[config.mk]
export PLATFORM = ihp-sg13g2
export DESIGN_NAME = pong_match_ctrl
export DESIGN_NICKNAME = d
export VERILOG_FILES = /design/src/rtl/pong_pkg.sv /design/src/rtl/point_hold_timer.sv /design/src/rtl/pong_match_ctrl.sv
export SDC_FILE = /design/constraint.sdc
export NUM_CORES = 1
export LEC_CHECK = 0
export ABC_CLOCK_PERIOD_IN_PS = 1100
export BUFFER_PORTS_ARGS = -buffer_cell sg13g2_buf_2
export CAP_MARGIN = 15
export CORE_MARGIN = 25
export CORE_UTILIZATION = 50
export CTS_BUF_LIST = sg13g2_buf_8 sg13g2_buf_16
export DETAILED_ROUTE_END_ITERATION = 10
export GPL_TIMING_DRIVEN = 0
export PLACE_DENSITY_LB_ADDON = 0.2
export SYNTH_ARGS = -nofsm -noshare
export SYNTH_HDL_FRONTEND = slang
export SYNTH_SLANG_ARGS = --single-unit
[constraint.sdc]
create_clock -name clock -period 1.1 [get_ports clock]
set_input_delay 0.165 -clock clock [delete_from_list [all_inputs] [get_ports clock]]
set_output_delay 0.165 -clock clock [all_outputs]
set_load 0.01 [all_outputs]
[src/rtl/pong_pkg.sv]
// Shared Pong definitions: match FSM state encoding and default geometry /
// rule constants used by the match controller and its helpers.
package pong_pkg;

    typedef enum logic [2:0] {
        IDLE      = 3'd0,
        SERVE     = 3'd1,
        PLAY      = 3'd2,
        POINT     = 3'd3,
        GAME_OVER = 3'd4
    } match_state_t;

    localparam int LCD_WIDTH         = 240;
    localparam int LCD_HEIGHT        = 320;
    localparam int DEF_MAX_SCORE     = 10;
    localparam int DEF_GOAL_TOP_Y    = 8;
    localparam int DEF_GOAL_BOTTOM_Y = 311;
    localparam int DEF_HOLD_TICKS    = 50;

endpackage

[src/rtl/point_hold_timer.sv]
// Tick-qualified hold counter used while a point is being shown.
// Ports:
//   clock, reset_n : clock and async active-low reset
//   clear          : restart the count from 0 (wins over counting)
//   en             : count only while enabled
//   tick           : game tick strobe; one count per enabled tick
//   done           : high on the enabled tick that completes HOLD_TICKS ticks
module point_hold_timer
    import pong_pkg::*;
#(
    parameter int HOLD_TICKS = DEF_HOLD_TICKS
) (
    input  logic clock,
    input  logic reset_n,
    input  logic clear,
    input  logic en,
    input  logic tick,
    output logic done
);

    localparam int CW = (HOLD_TICKS > 1) ? $clog2(HOLD_TICKS) : 1;
    localparam logic [CW-1:0] LAST = CW'(HOLD_TICKS - 1);

    logic [CW-1:0] cnt_q;

    // Terminal count is combinational so the controller can move to SERVE on
    // the very edge that samples the final tick.
    assign done = en && tick && (cnt_q == LAST);

    always_ff @(posedge clock or negedge reset_n) begin
        if (!reset_n) begin
            cnt_q <= '0;
        end else if (clear) begin
            cnt_q <= '0;
        end else if (en && tick) begin
            cnt_q <= (cnt_q == LAST) ? '0 : cnt_q + 1'b1;
        end
    end

endmodule

[src/rtl/pong_match_ctrl.sv]
// Pong match controller: samples the ball row once per game tick, detects
// goals, keeps both scores and sequences IDLE/SERVE/PLAY/POINT/GAME_OVER.
// Ports:
//   clock, reset_n   : clock and async active-low reset
//   game_tick        : one-cycle strobe per game frame
//   start            : one-cycle start request
//   ball_x, ball_y   : ball position (only ball_y drives goal decisions)
//   score_1, score_2 : player scores
//   freeze           : ball/paddles must hold position
//   serve, serve_dir : one-cycle launch pulse and its direction (0 up, 1 down)
//   game_over, winner: match finished and who won (0 player 1, 1 player 2)
// All outputs are registered.
module pong_match_ctrl
    import pong_pkg::*;
#(
    parameter int MAX_SCORE     = DEF_MAX_SCORE,
    parameter int GOAL_TOP_Y    = DEF_GOAL_TOP_Y,
    parameter int GOAL_BOTTOM_Y = DEF_GOAL_BOTTOM_Y,
    parameter int HOLD_TICKS    = DEF_HOLD_TICKS,
    localparam int SW           = $clog2(MAX_SCORE + 1)
) (
    input  logic          clock,
    input  logic          reset_n,
    input  logic          game_tick,
    input  logic          start,
    input  logic [7:0]    ball_x,
    input  logic [8:0]    ball_y,
    output logic [SW-1:0] score_1,
    output logic [SW-1:0] score_2,
    output logic          freeze,
    output logic          serve,
    output logic          serve_dir,
    output logic          game_over,
    output logic          winner
);

    localparam logic [8:0]    TOP_Y    = 9'(GOAL_TOP_Y);
    localparam logic [8:0]    BOTTOM_Y = 9'(GOAL_BOTTOM_Y);
    localparam logic [SW-1:0] WIN_SC   = SW'(MAX_SCORE);

    // ball_x is carried for future side-wall statistics only.
    logic unused_ball_x;
    assign unused_ball_x = ^ball_x;

    match_state_t  state_q, state_d;
    logic [SW-1:0] score_1_d, score_2_d;
    logic          last_loser_q, last_loser_d;
    logic          winner_d;
    logic          tmr_clear, tmr_en, tmr_done;

    function automatic logic [SW-1:0] sat_inc(input logic [SW-1:0] s);
        return (s < WIN_SC) ? s + 1'b1 : s;
    endfunction

    point_hold_timer #(
        .HOLD_TICKS(HOLD_TICKS)
    ) u_hold (
        .clock  (clock),
        .reset_n(reset_n),
        .clear  (tmr_clear),
        .en     (tmr_en),
        .tick   (game_tick),
        .done   (tmr_done)
    );

    always_comb begin
        state_d      = state_q;
        score_1_d    = score_1;
        score_2_d    = score_2;
        last_loser_d = last_loser_q;
        winner_d     = winner;
        tmr_clear    = 1'b0;
        tmr_en       = 1'b0;

        unique case (state_q)
            IDLE: begin
                if (start) begin
                    score_1_d = '0;
                    score_2_d = '0;
                    state_d   = SERVE;
                end
            end
            SERVE: begin
                state_d = PLAY;
            end
            PLAY: begin
                if (game_tick) begin
                    // Top goal is checked first so it takes priority.
                    if (ball_y < TOP_Y) begin
                        score_2_d    = sat_inc(score_2);
                        last_loser_d = 1'b0;
                        if (score_2_d == WIN_SC) begin
                            state_d  = GAME_OVER;
                            winner_d = 1'b1;
                        end else begin
                            state_d   = POINT;
                            tmr_clear = 1'b1;
                        end
                    end else if (ball_y > BOTTOM_Y) begin
                        score_1_d    = sat_inc(score_1);
                        last_loser_d = 1'b1;
                        if (score_1_d == WIN_SC) begin
                            state_d  = GAME_OVER;
                            winner_d = 1'b0;
                        end else begin
                            state_d   = POINT;
                            tmr_clear = 1'b1;
                        end
                    end
                end
            end
            POINT: begin
                tmr_en = 1'b1;
                if (tmr_done) state_d = SERVE;
            end
            GAME_OVER: begin
                // Rematch goes through a full hold before the first serve.
                if (start) begin
                    score_1_d = '0;
                    score_2_d = '0;
                    state_d   = POINT;
                    tmr_clear = 1'b1;
                end
            end
            default: begin
                state_d = IDLE;
            end
        endcase
    end

    // Outputs are decoded from the next state so they line up with the state
    // register instead of trailing it by a cycle.
    always_ff @(posedge clock or negedge reset_n) begin
        if (!reset_n) begin
            state_q      <= IDLE;
            score_1      <= '0;
            score_2      <= '0;
            last_loser_q <= 1'b0;
            winner       <= 1'b0;
            freeze       <= 1'b1;
            serve        <= 1'b0;
            serve_dir    <= 1'b0;
            game_over    <= 1'b0;
        end else begin
            state_q      <= state_d;
            score_1      <= score_1_d;
            score_2      <= score_2_d;
            last_loser_q <= last_loser_d;
            winner       <= winner_d;
            freeze       <= !((state_d == SERVE) || (state_d == PLAY));
            serve        <= (state_d == SERVE);
            serve_dir    <= last_loser_d;
            game_over    <= (state_d == GAME_OVER);
        end
    end

endmodule

### Word level (Yosys, flattened, before mapping)

Cells that the tools add are included.

| cells by class | value |
|---|---|
| add/sub/neg operators | 3 |
| $lt $le $gt $ge | 4 |
| equality and inequality tests | 16 |
| mux-type cells | 36 |
| reduce and logical (&&, ||, !) cells | 14 |

Operators with widths:

| operator | count |
|---|---|
| 4-bit 2-to-1 mux | 8 |
| 3-bit 2-to-1 mux | 8 |
| 6-bit 2-to-1 mux | 3 |
| 4-bit case mux with 2 select lines | 2 |
| 3-bit case mux with 5 select lines | 1 |
| 1-bit 2-to-1 mux | 13 |
| 5-bit AND reduction | 2 |
| 3-bit by 2-bit == test with 1-bit output (second input constant) | 3 |
| 9-bit greater-than comparator (second input constant) | 1 |
| 9-bit by 4-bit less-than comparator with 1-bit output (second input constant) | 1 |
| 4-bit by 1-bit adder with 4-bit output (second input constant) | 2 |
| 4-bit == test (second input constant) | 2 |
| 4-bit less-than comparator (second input constant) | 2 |
| 2-bit != test (second input constant) | 4 |
| 2-bit nonzero test | 4 |
| 6-bit by 1-bit adder with 6-bit output (second input constant) | 1 |
| 3-bit by 1-bit == test with 1-bit output (second input constant) | 2 |
| 3-bit == test (second input constant) | 2 |
| 6-bit == test (second input constant) | 1 |
| 2-bit by 1-bit != test with 1-bit output (second input constant) | 2 |
| 4-bit AND reduction | 1 |
| 3-bit logical NOT | 1 |
| 3-bit AND reduction | 1 |
| 1-bit logical AND | 2 |
| other kinds (4) | 4 |

| word-level totals | value |
|---|---|
| flip-flop bits (word level) | 22 |
| bits of input ports | 21 |
| output and inout port bits | 13 |
| logic and storage cells | 82 |

### Depth between registers and ports, before layout

Gate-level depths: netlist (run 1).

| depth | value |
|---|---|
| word-level depth | 11 |
| depth in mapped cells | 6 |

### Cells and area by module

A second synthesis (run 1) with hierarchy kept.

| unflattened totals | value |
|---|---|
| cell total of the unflattened synthesis | 147 |
| area total of the unflattened synthesis | 2,224.4 um^2 |

By module, submodules not included:

| module | times used | cells an instance | area an instance (um^2) |
|---|---|---|---|
| pong_match_ctrl | 1 | 111 | 1,663.8 |
| point_hold_timer | 1 | 36 | 560.6 |

### Least setup slack after synthesis (run 1)

No wires, ideal clock.

| path | value |
|---|---|
| path type | flip-flop to flip-flop |
| start | register state_q[2] |
| end | register score_2[3] |
| library setup time | 125 ps |
| arrival | 925 ps |
| data required time | 975 ps |
| slack | 50 ps |
| cell stages (with the launch flop) | 7 |
| buffers on the path | 1 |
| period minus slack after synthesis | 1,050 ps |
| cell sequence | dfrbpq_1 nand3b_1 nand2b_1 buf_4 a22oi_1 nand4_1 a21oi_1 |

| on the way | value |
|---|---|
| longest elaborated chain between the ends | 4 |
| elaborated cells between the ends (all ways) | 10 |
| those cells by class | eq/ne (5); mux (1); reduce/logical (4) |

RTL lines:

| element | RTL line | RTL |
|---|---|---|
| start: declaration | pong_match_ctrl.sv:45 | `match_state_t state_q, state_d;` |
| start signal: assignment | pong_match_ctrl.sv:145 | `state_q <= state_d;` |
| 3-bit == test / 3-bit logical NOT (equally long branches) | pong_match_ctrl.sv:75 | `unique case (state_q)` |
| 2-bit OR reduction (no source line) | n/a |  |
| 2-bit by 1-bit != test with 1-bit output (no source line) / 2-bit nonzero test (equally long branches) | n/a |  |
| 4-bit AND reduction (no source line) | n/a |  |
| end signal: assignment | pong_match_ctrl.sv:147 | `score_2 <= score_2_d;` |
| end: declaration | pong_match_ctrl.sv:29 | `output logic [SW-1:0] score_2,` |

Several ways; a longest one is shown, not always the timed one.
A chain may end at the register's enable or synchronous reset.

### Worst setup path in the final report (run 1)

| path | value |
|---|---|
| start | register state_q[2] |
| end | register winner |

| on the way | value |
|---|---|
| longest elaborated chain between the ends | 2 |

RTL lines:

| element | RTL line | RTL |
|---|---|---|
| 3-bit by 2-bit == test with 1-bit output | pong_match_ctrl.sv:75 |  |
| 5-bit AND reduction (no source line) | n/a |  |
| end signal: assignment | pong_match_ctrl.sv:149 | `winner <= winner_d;` |
| end: declaration | pong_match_ctrl.sv:34 | `output logic winner` |

Every way passes these cells.

==> results of run 1 <==
## per-layer routing
metal | GRT usage | vias up
Metal1 | - | 584
Metal2 | 0.116 | 540
Metal3 | 0.0676 | 39
Metal4 | 0.00715 | 0
Metal5 | 0 | -
## cells by family (layout without fill, tap and decap cells)
group | Yosys count | count (layout) | share of synthesized area
and+or+nand+nor | 62 | 62 | 0.276
AOI/OAI and AO/OA | 27 | 27 | 0.127
DFF | 21 | 21 | 0.484
buffers and inverters | 14 | 66 | 0.0410
xor gates and xnor gates | 8 | 8 | 0.0546
muxes | 2 | 2 | 0.0171
## cells in the final DEF, fill, tap and decap left out, drive strengths merged, types with 2 or more instances in the layout
master  count
xnor2       5
buf        51
a22oi       3
and2        5
nand3b      4
nor4        3
nand4       4
inv        15
nor2       14
nand2b      4
or2         2
xor2        3
nor3        5
nor2b       2
dfrbpq     21
nand2      10
mux2        2
nand3       7
o21ai       6
a221oi      3
a21oi      14
## registers in the layout, indices dropped and copies added (netlist names)
register      flops
score_1           4
last_loser_q      1
winner            1
freeze            1
u_hold.cnt_q      6
serve             1
state_q           3
score_2           4
## report_power, final
group          total, mW  internal [mW]  switching (mW)
Combinational      0.918          0.438           0.480
Sequential          1.55           1.39           0.164
Clock              0.538          0.343           0.195
## area by class of cell
| cell class | count | area, um^2 | share of cell area |
|---|---|---|---|
| plain buffers | 1 | 7.26 | 0.00271 |
| multi-input cells | 99 | 1040 | 0.390 |
| inverters | 12 | 65.3 | 0.0244 |
| flip-flops and latches | 21 | 1040 | 0.388 |
| clock inverters | 3 | 16.3 | 0.00610 |
| repair buffers | 45 | 388 | 0.145 |
| clock buffers | 5 | 118 | 0.0440 |
## what timing repair did
item                       in CTS  in global routing
setup buffers                  11                  9
pin swaps                       9                 14
setup endpoints to repair      18                 16
resized for setup               8                  9
## critical path, stage by stage, from the launching register on
cell      delay, ns
dfrbpq_2       0.19
nand3b_1       0.13
nand2b_2       0.15
buf_8          0.10
buf_1          0.08
a21oi_1        0.16
a21oi_1        0.11
nor3_1         0.08
## through the flow
stage                     TNS (ns)  setup slack, ns  instance area, um^2  utilization
final                      -0.0325          -0.0222                 2680        0.688
after global routing        -0.661          -0.0847                 2680        0.688
after CTS                        0         0.000654                 2590        0.665
after detailed placement     -2.60           -0.204                 2360        0.605
after global placement      -0.525          -0.0929                 2330        0.598
after floorplan                  0           0.0496                 2130            -
## final timing paths
| path | from | to | slack [ns] | cells after the start |
|---|---|---|---|---|
| max reg2reg | state_q[2] | winner | -0.02 | 7 |
| min in group asynchronous | reset_n | u_hold.cnt_q[3] | 0.39 | 2 |
| min reg2reg | winner | winner | 0.31 | 2 |
| min | start | state_q[2] | 0.22 | 2 |
| max in group asynchronous | reset_n | score_1[2] | 0.42 | 3 |
| max | state_q[2] | winner | -0.02 | 7 |
==> summary.md, run 1 <==
| Metric | Value |
|---|---|
| Cell count after placement | `160` |
| Largest net degree at the start of global routing | `9` |
| Die height | `115 um` |
| Synth area leader | `dfrbpq_1` |
| Cells taking the most area after synthesis | `dfrbpq_1 (48%), a21oi_1 (6.0%), nor2_1 (4.4%)` |
| Post-synth net total | `between 150 and 200` |
| Clock latency on the worst-skew pair | `about 0.14 ns` |
| Post-DP HPWL | `3140 um` |
| Syn-to-layout area delta | `25.9%` |
| Post-synthesis sequential area ratio | `0.484` |
| DR WL Metal4 | `262 um` |
| Cell area after synthesis | `2130 um^2` |
| Failing checks | `setup timing` |
| Total die area | `13300 um^2` |
| Final setup violating endpoints | `2` |
| Critical path launch point type | `register` |
| Root Buffer | `buf_8` |
| Clock Path Buffers | `2` |
| Fillers | `206` |
| PnR Total Power | `approximately 3.0 mW` |
| Metal2 wire length | `2490 um` |
| WL Metal3 | `1840 um` |
| CTS buffer count | `5` |
| Grt ovf | `0` |
| Vias in the first global route | `1119` |
| 1st-pass router iterations | `4` |
| Minimum clock period | `around 1.1 ns` |
| Non-filler cells, final | `186` |
| Setup Skew | `0.00199 ns` |
| DR vias/cell | `6.25` |
| Die X | `115 um` |
| Unrepaired setup endpoints after global routing | `true` |
| CP Data Arrival Time | `1.13 ns` |
| Max rail drop VDD | `9870 uV` |
| Pins over their fanout limit | `0` |
| Maximum fanout along the worst path | `6` |
| Share of the clock period used by the worst path | `1.02` |
| Routed Wire Length | `4590 um` |
| Mean routed wirelength per cell | `24.7 um` |
| Critical path class | `reg -> reg` |
| Slew @ Worst Pin | `0.223 ns` |
| Via Count | `1163` |
| DRC viols | `0` |
| Top sig layer | `Metal4` |
| Most common cell in the netlist | `dfrbpq_1` |
| Number of max-capacitance violations reported | `0` |
| CTS Hold Buffers Added | `0` |
| Placer Congestion | `~0.47` |
| Gr usage total | `0.0461` |
| Boundary Pins | `34` |
| Core Footprint | `a little under 4000 um^2` |
| Fin. Hold Viols | `0` |
| Final ANT Viol Nets | `0` |
| Initial core utilization | `0.547` |
| Average size of a mapped cell | `~16 um^2` |
| Hold slack | `0.224 ns` |
| Syn Inst Count | `between 100 and 150` |
| Tapcell Cnt | `0` |
| Synth Register Bits | `21` |
| Top_reg_cell synth | `dfrbpq_1` |
| Fin nets | `206` |
| Initial DRC Count | `113` |
| Critical Path End Type | `register` |
| Slew Limit Fails | `0` |
| Wire length of the first global-routing pass | `6990 um` |
| Worst Path Required | `roughly 1.1 ns` |
| # rows | `16` |
| Final setup margin | `-0.0222 ns` |
| Leak | `88.3 nW` |
| Initial antenna violation count | `0` |
| Yosys top cell area share | `0.484` |
| Most frequent cells after synthesis | `dfrbpq_1 (21), a21oi_1 (14), nor2_1 (13)` |
| Fraction of layout cells with a size suffix above 1 | `0.269` |
| Slew HR | `0.911` |
| Fmax | `about 900 MHz` |
| Worst min path class | `in -> reg` |
| Antenna Cells | `0` |
| TritonCTS clock tree | `built` |
| Sink Count | `21` |
| Power per cell area | `approximately 1100 nW/um^2` |
| PortBufs | `22` |
| # H-tree levels | `2` |
| Synth warnings | `1` |
| Status | `finished, violations left` |
| Clock Pin Slew Worst Setup and Hold Paths | `0.03 ns` |
| Synth cell types | `30` |
(Power assumes the default switching activity.)
==> run 2: changes to the inputs <==
- CTS_BUF_LIST: sg13g2_buf_8 sg13g2_buf_16 -> sg13g2_buf_16
==> summary.md, run 2 (synthesized netlist as in run 1, its figures left out) <==
| Metric | Value |
|---|---|
| Total die area | `13300 um^2` |
| DR vias/cell | `6.36` |
| CTS Hold Buffers Added | `0` |
| Sink Count | `21` |
| Hold slack | `0.233 ns` |
| Slew Limit Fails | `0` |
| Routed Wire Length | `4590 um` |
| Power per cell area | `1210 nW/um^2` |
| Comb power frac | `0.266` |
| Most frequent cells in the layout | `buf_2 (26), buf_1 (18), dfrbpq_1 (16)` |
| Reg with most FFs | `u_hold.cnt_q` |
| Setup Skew | `0.00137 ns` |
| Wire length of the first global-routing pass | `7040 um` |
| Initial DRC Count | `78` |
| Post-DP HPWL | `about 3100 um` |
| Max rail drop VDD | `10200 uV` |
| Slew @ Worst Pin | `0.231 ns` |
| Fin nets | `roughly 200` |
| Mean routed wirelength per cell | `24.8 um` |
| Fin. Hold Viols | `0` |
| CTS buffer count | `5` |
| Clock Pin Slew Worst Setup and Hold Paths | `0.02 ns` |
| 1st-pass router iterations | `4` |
| Final ANT Viol Nets | `0` |
| Leak | `87.5 nW` |
| Multi-input gate area | `1060 um^2` |
| Syn-to-layout area delta | `31.4%` |
| Status | `finished, final reports clean` |
| Sw frac | `0.262` |
| Clock group share of total power | `0.271` |
| Largest registers | `u_hold.cnt_q x6, score_1 x4, score_2 x4` |
| Vias in the first global route | `1131` |
| Reg2reg setup slack | `0.0001 ns` |
| Sw Pwr | `0.885 mW` |
| Minimum clock period | `between 1 and 1.5 ns` |
| TritonCTS clock tree | `built` |
| Commonest non-fill, non-tap cell in the layout | `buf_2` |
| Die height | `between 100 and 150 um` |
| R2R Path Start | `score_2[0]` |
| Maximum fanout along the worst path | `7` |
| Worst min path class | `in -> reg` |
| Worst Path Required | `1.12 ns` |
| Gr usage total | `0.0461` |
| Hold wc startpoint | `start` |
| Register area | `around 1000 um^2` |
| Fillers | `182` |
| Antenna Cells | `0` |
| Max FFs per register | `6` |
| Clock latency on the worst-skew pair | `0.13 ns` |
| CP Data Arrival Time | `1.12 ns` |
| Critical path class | `reg -> reg` |
| Final Instance Area | `2790 um^2` |
| PortBufs | `22` |
| Placed inst area | `around 2400 um^2` |
| Final setup violating endpoints | `0` |
| DRC viols | `0` |
| # H-tree levels | `2` |
| Core Footprint | `approximately 3900 um^2` |
| R2r endpoint | `state_q[1]` |
| Internal | `between 2 and 2.5 mW` |
| Initial core utilization | `0.547` |
| # rows | `16` |
| Slew HR | `0.908` |
| WHS Path Cells | `2` |
| Cell count after placement | `160` |
| Tapcell Cnt | `0` |
| Pins over their fanout limit | `0` |
| Sequential power share | `0.463` |
| Hold EP | `state_q[2]` |
| Worst R2R Path Depth | `6` |
| Fraction of layout cells with a size suffix above 1 | `0.286` |
| Final Core Density | `0.718` |
| Clock Path Buffers | `2` |
| Largest net degree at the start of global routing | `9` |
| Non-filler cells, final | `185` |
| Setup TNS | `0 ns` |
| Boundary Pins | `34` |
| Via Count | `1176` |
| Critical Path End Type | `register` |
| Fmax | `roughly 900 MHz` |
| Number of max-capacitance violations reported | `0` |
| Placer Congestion | `0.466` |
| Initial antenna violation count | `0` |
| Critical path launch point type | `register` |
| Unrepaired setup endpoints after global routing | `true` |
| Die X | `115 um` |
| Root Buffer | `buf_16` |
| Share of the clock period used by the worst path | `1.00` |
| Grt ovf | `0` |
## run 2: cell count changes in the layout (fill, tap and decap cells not counted), sizes merged
cell	before	now
buf	51	50
## run 2: worst max-delay path, stage by stage, from the launching register on
cell	delay [ns]
dfrbpq_2	0.22
xor2_1	0.12
nand3b_1	0.14
a22oi_1	0.17
o21ai_1	0.10
buf_2	0.13
or2_1	0.11
## run 2: what timing repair did
action	in CTS	in global routing
cloned	0	0
pin swaps	9	10
resized for setup	8	11
setup buffers	12	8
endpoints found under the setup margin	18	17
## run 2: how the worst max path moves through the flow
stage | startpoint | end | slack, ns
2_1_floorplan | state_q[2] | score_2[3] | 0.05
3_3_place_gp | ball_y[5] | state_q[1] | -0.09
3_5_place_dp | state_q[2] | score_2[3] | -0.20
4_1_cts | score_2[1] | u_hold.cnt_q[4] | 0.003
5_1_grt | state_q[2] | score_1[2] | -0.08
6_report | score_2[0] | state_q[1] | 0.0001
## run 2: layout make-up
class                   instances  share of cell area
multi-input cells              99               0.379
flip-flops and latches         21               0.371
repair buffers                 44               0.137
clock buffers                   5              0.0812
inverters                      12              0.0234
clock inverters                 3             0.00584
plain buffers                   1             0.00260
## run 2: metal layers
| metal | track usage | wire [um] | vias up |
|---|---|---|---|
| Metal5 | 0 | 0 | - |
| Metal3 | 0.0662 | 1840 | 50 |
| Metal4 | 0.00987 | 306 | 0 |
| Metal1 | - | - | 584 |
| Metal2 | 0.115 | 2450 | 542 |
## run 2: power groups by stage
stage          Clock, mW  Sequential [mW]  Combinational [mW]
2_1_floorplan          0             1.54               0.482
3_3_place_gp           0             1.54               0.729
3_5_place_dp           0             1.55               0.762
4_1_cts            0.921             1.55               0.833
5_1_grt            0.951             1.60               0.988
6_report           0.914             1.56               0.898
## run 2: per-stage QoR
stage / worst slack, ns / power [mW]
2_1_floorplan: 0.0496 / 2.03
3_3_place_gp: -0.0929 / 2.27
3_5_place_dp: -0.204 / 2.31
4_1_cts: 0.00307 / 3.31
6_report: 0.000120 / 3.38
5_1_grt: -0.0792 / 3.54
==> run 3: changes to the inputs <==
- ABC_CLOCK_PERIOD_IN_PS: 1100 -> 1210
- clock period: 1.1 -> 1.21 ns (I/O delays scaled with it)
==> summary.md, run 3 (synthesized netlist as in run 1, its figures left out) <==
| Metric | Value |
|---|---|
| Fillers | `around 200` |
| Maximum fanout along the worst path | `7` |
| Final setup violating endpoints | `0` |
| Initial antenna violation count | `0` |
| Slew HR | `0.909` |
| Grt ovf | `0` |
| Initial DRC Count | `70` |
| Critical path class | `reg -> reg` |
| Mean routed wirelength per cell | `roughly 24 um` |
| Worst R2R Path Depth | `6` |
| Die height | `115 um` |
| Slew @ Worst Pin | `between 0.2 and 0.25 ns` |
| R2R Path Start | `score_2[1]` |
| Hold wc startpoint | `start` |
| Worst min path class | `in -> reg` |
| TritonCTS clock tree | `built` |
| Comb power frac | `0.256` |
| Number of max-capacitance violations reported | `0` |
| Core Footprint | `3890 um^2` |
| Clock group share of total power | `0.275` |
| Most frequent cells in the layout | `buf_2 (24), dfrbpq_1 (18), buf_1 (16)` |
| Placed inst area | `2360 um^2` |
| Die X | `115 um` |
| CP peak stage delay | `0.24 ns` |
| Sequential power share | `0.470` |
| Reg2reg setup slack | `0.05 ns` |
| Internal | `2.24 mW` |
| Setup Skew | `0.00105 ns` |
| Multi-input gate area | `around 1000 um^2` |
| Syn-to-layout area delta | `28.3%` |
| # rows | `16` |
| Leak | `88.8 nW` |
| Slew Limit Fails | `0` |
| Fraction of layout cells with a size suffix above 1 | `0.225` |
| Reg with most FFs | `u_hold.cnt_q` |
| Worst Path Required | `1.21 ns` |
| PortBufs | `22` |
| CTS buffer count | `5` |
| Fin. Hold Viols | `0` |
| Max rail drop VDD | `6920 uV` |
| Commonest non-fill, non-tap cell in the layout | `buf_2` |
| Placer Congestion | `0.466` |
| Fmax | `860 MHz` |
| Clock Pin Slew Worst Setup and Hold Paths | `0.02 ns` |
| Hold EP | `state_q[2]` |
| 1st-pass router iterations | `4` |
| Status | `finished, final reports clean` |
| Crit path cell chain | `xor2_1 -> nand3b_1 -> a22oi_1 -> o21ai_1 -> buf_2 -> nor3_1` |
| Sink Count | `21` |
| Fin nets | `202` |
| Antenna Cells | `0` |
| Largest net degree at the start of global routing | `9` |
| Clock Path Buffers | `2` |
| Final ANT Viol Nets | `0` |
| Tapcell Cnt | `0` |
| DRC viols | `0` |
| CP Data Arrival Time | `approximately 1.2 ns` |
| Clock latency on the worst-skew pair | `0.13 ns` |
| WHS Path Cells | `2` |
| Critical path launch point type | `register` |
| Wire length of the first global-routing pass | `6660 um` |
| Initial core utilization | `0.547` |
| Sw Pwr | `between 0.7 and 0.8 mW` |
| DR vias/cell | `6.21` |
| R2r endpoint | `u_hold.cnt_q[4]` |
| Power per cell area | `1110 nW/um^2` |
| Vias in the first global route | `1068` |
| Boundary Pins | `34` |
| Register area | `1030 um^2` |
| Total die area | `13300 um^2` |
| Max FFs per register | `6` |
| Share of the clock period used by the worst path | `0.961` |
| Hold slack | `0.249 ns` |
| Gr usage total | `0.0434` |
| Minimum clock period | `1.16 ns` |
| Post-DP HPWL | `3140 um` |
| Routed Wire Length | `4370 um` |
| Pins over their fanout limit | `0` |
| Sw frac | `0.259` |
| Final Instance Area | `2730 um^2` |
| Root Buffer | `buf_16` |
| Via Count | `1130` |
| Largest registers | `u_hold.cnt_q x6, score_1 x4, score_2 x4` |
| Slowest CP cell | `dfrbpq_1` |
| Critical Path End Type | `register` |
| Unrepaired setup endpoints after global routing | `true` |
| # H-tree levels | `2` |
-- run 3: cell count changes in the layout (fill, tap and decap cells not counted), moves of 2 or more --
cell | previous run | this run
nor3_2 | 3 | 0
buf_1 | 18 | 16
dfrbpq_2 | 5 | 3
nor3_1 | 2 | 5
dfrbpq_1 | 16 | 18
buf_2 | 26 | 24
-- run 3: how the worst max path moves through the flow --
stage / start / to / slack [ns] / cells past startpoint
after detailed placement: state_q[2] / score_2[3] / -0.09 / 7
after floorplan: state_q[2] / score_2[3] / 0.16 / 6
final: score_2[1] / u_hold.cnt_q[4] / 0.05 / 6
after global placement: ball_y[5] / state_q[1] / 0.0006 / 6
after CTS: state_q[2] / score_1[2] / 0.004 / 7
after global routing: state_q[1] / score_1[2] / -0.02 / 6
-- run 3: power by group through the flow --
stage               combinational (mW)  sequential, mW  clock [mW]
floorplan                        0.438            1.40           0
global placement                 0.663            1.40           0
detailed placement               0.693            1.41           0
CTS                              0.710            1.41       0.837
global route                     0.855            1.45       0.865
finish                           0.772            1.42       0.829
-- run 3: repair_timing --
item                                    4_1_cts  5_1_grt
pin swaps                                     4        8
hold buffers                                  0        0
setup buffers                                 3       11
endpoints found under the setup margin       15       13
endpoints found under the hold margin         0        0
resized for setup                             2        5
-- run 3: worst max-delay path, delay by kind of cell (launching register included) --
kind	cells	cell delay, ns
simple gates	2	0.28
compound gates	2	0.27
flops	1	0.24
xor+xnor	1	0.13
buf+inv	1	0.12
-- run 3: final cells by class --
type / count / share of cell area
buffer: 2 / 0.00798
clock buffer: 5 / 0.0831
clock inverter: 3 / 0.00598
inverter: 12 / 0.0239
multi-input combinational: 99 / 0.372
sequential: 21 / 0.379
timing repair buffer: 40 / 0.128
-- run 3: through the flow --
| step | setup slack [ns] | setup TNS (ns) | total power, mW | instances | utilization |
|---|---|---|---|---|---|
| after floorplan | 0.160 | 0 | 1.84 | 134 | - |
| after global placement | 0.000579 | 0 | 2.06 | 156 | 0.598 |
| after detailed placement | -0.0935 | -0.827 | 2.10 | 160 | 0.605 |
| after CTS | 0.00401 | 0 | 2.95 | 171 | 0.675 |
| after global routing | -0.0200 | -0.0400 | 3.17 | 182 | 0.701 |
| final | 0.0466 | 0 | 3.02 | 182 | 0.701 |
-- run 3: metal layers --
layer | track usage | vias to the layer above | routed length [um]
Metal1 | - | 579 | -
Metal2 | 0.116 | 502 | 2410
Metal3 | 0.0636 | 49 | 1740
Metal4 | 0 | 0 | 221
Metal5 | 0 | - | 0
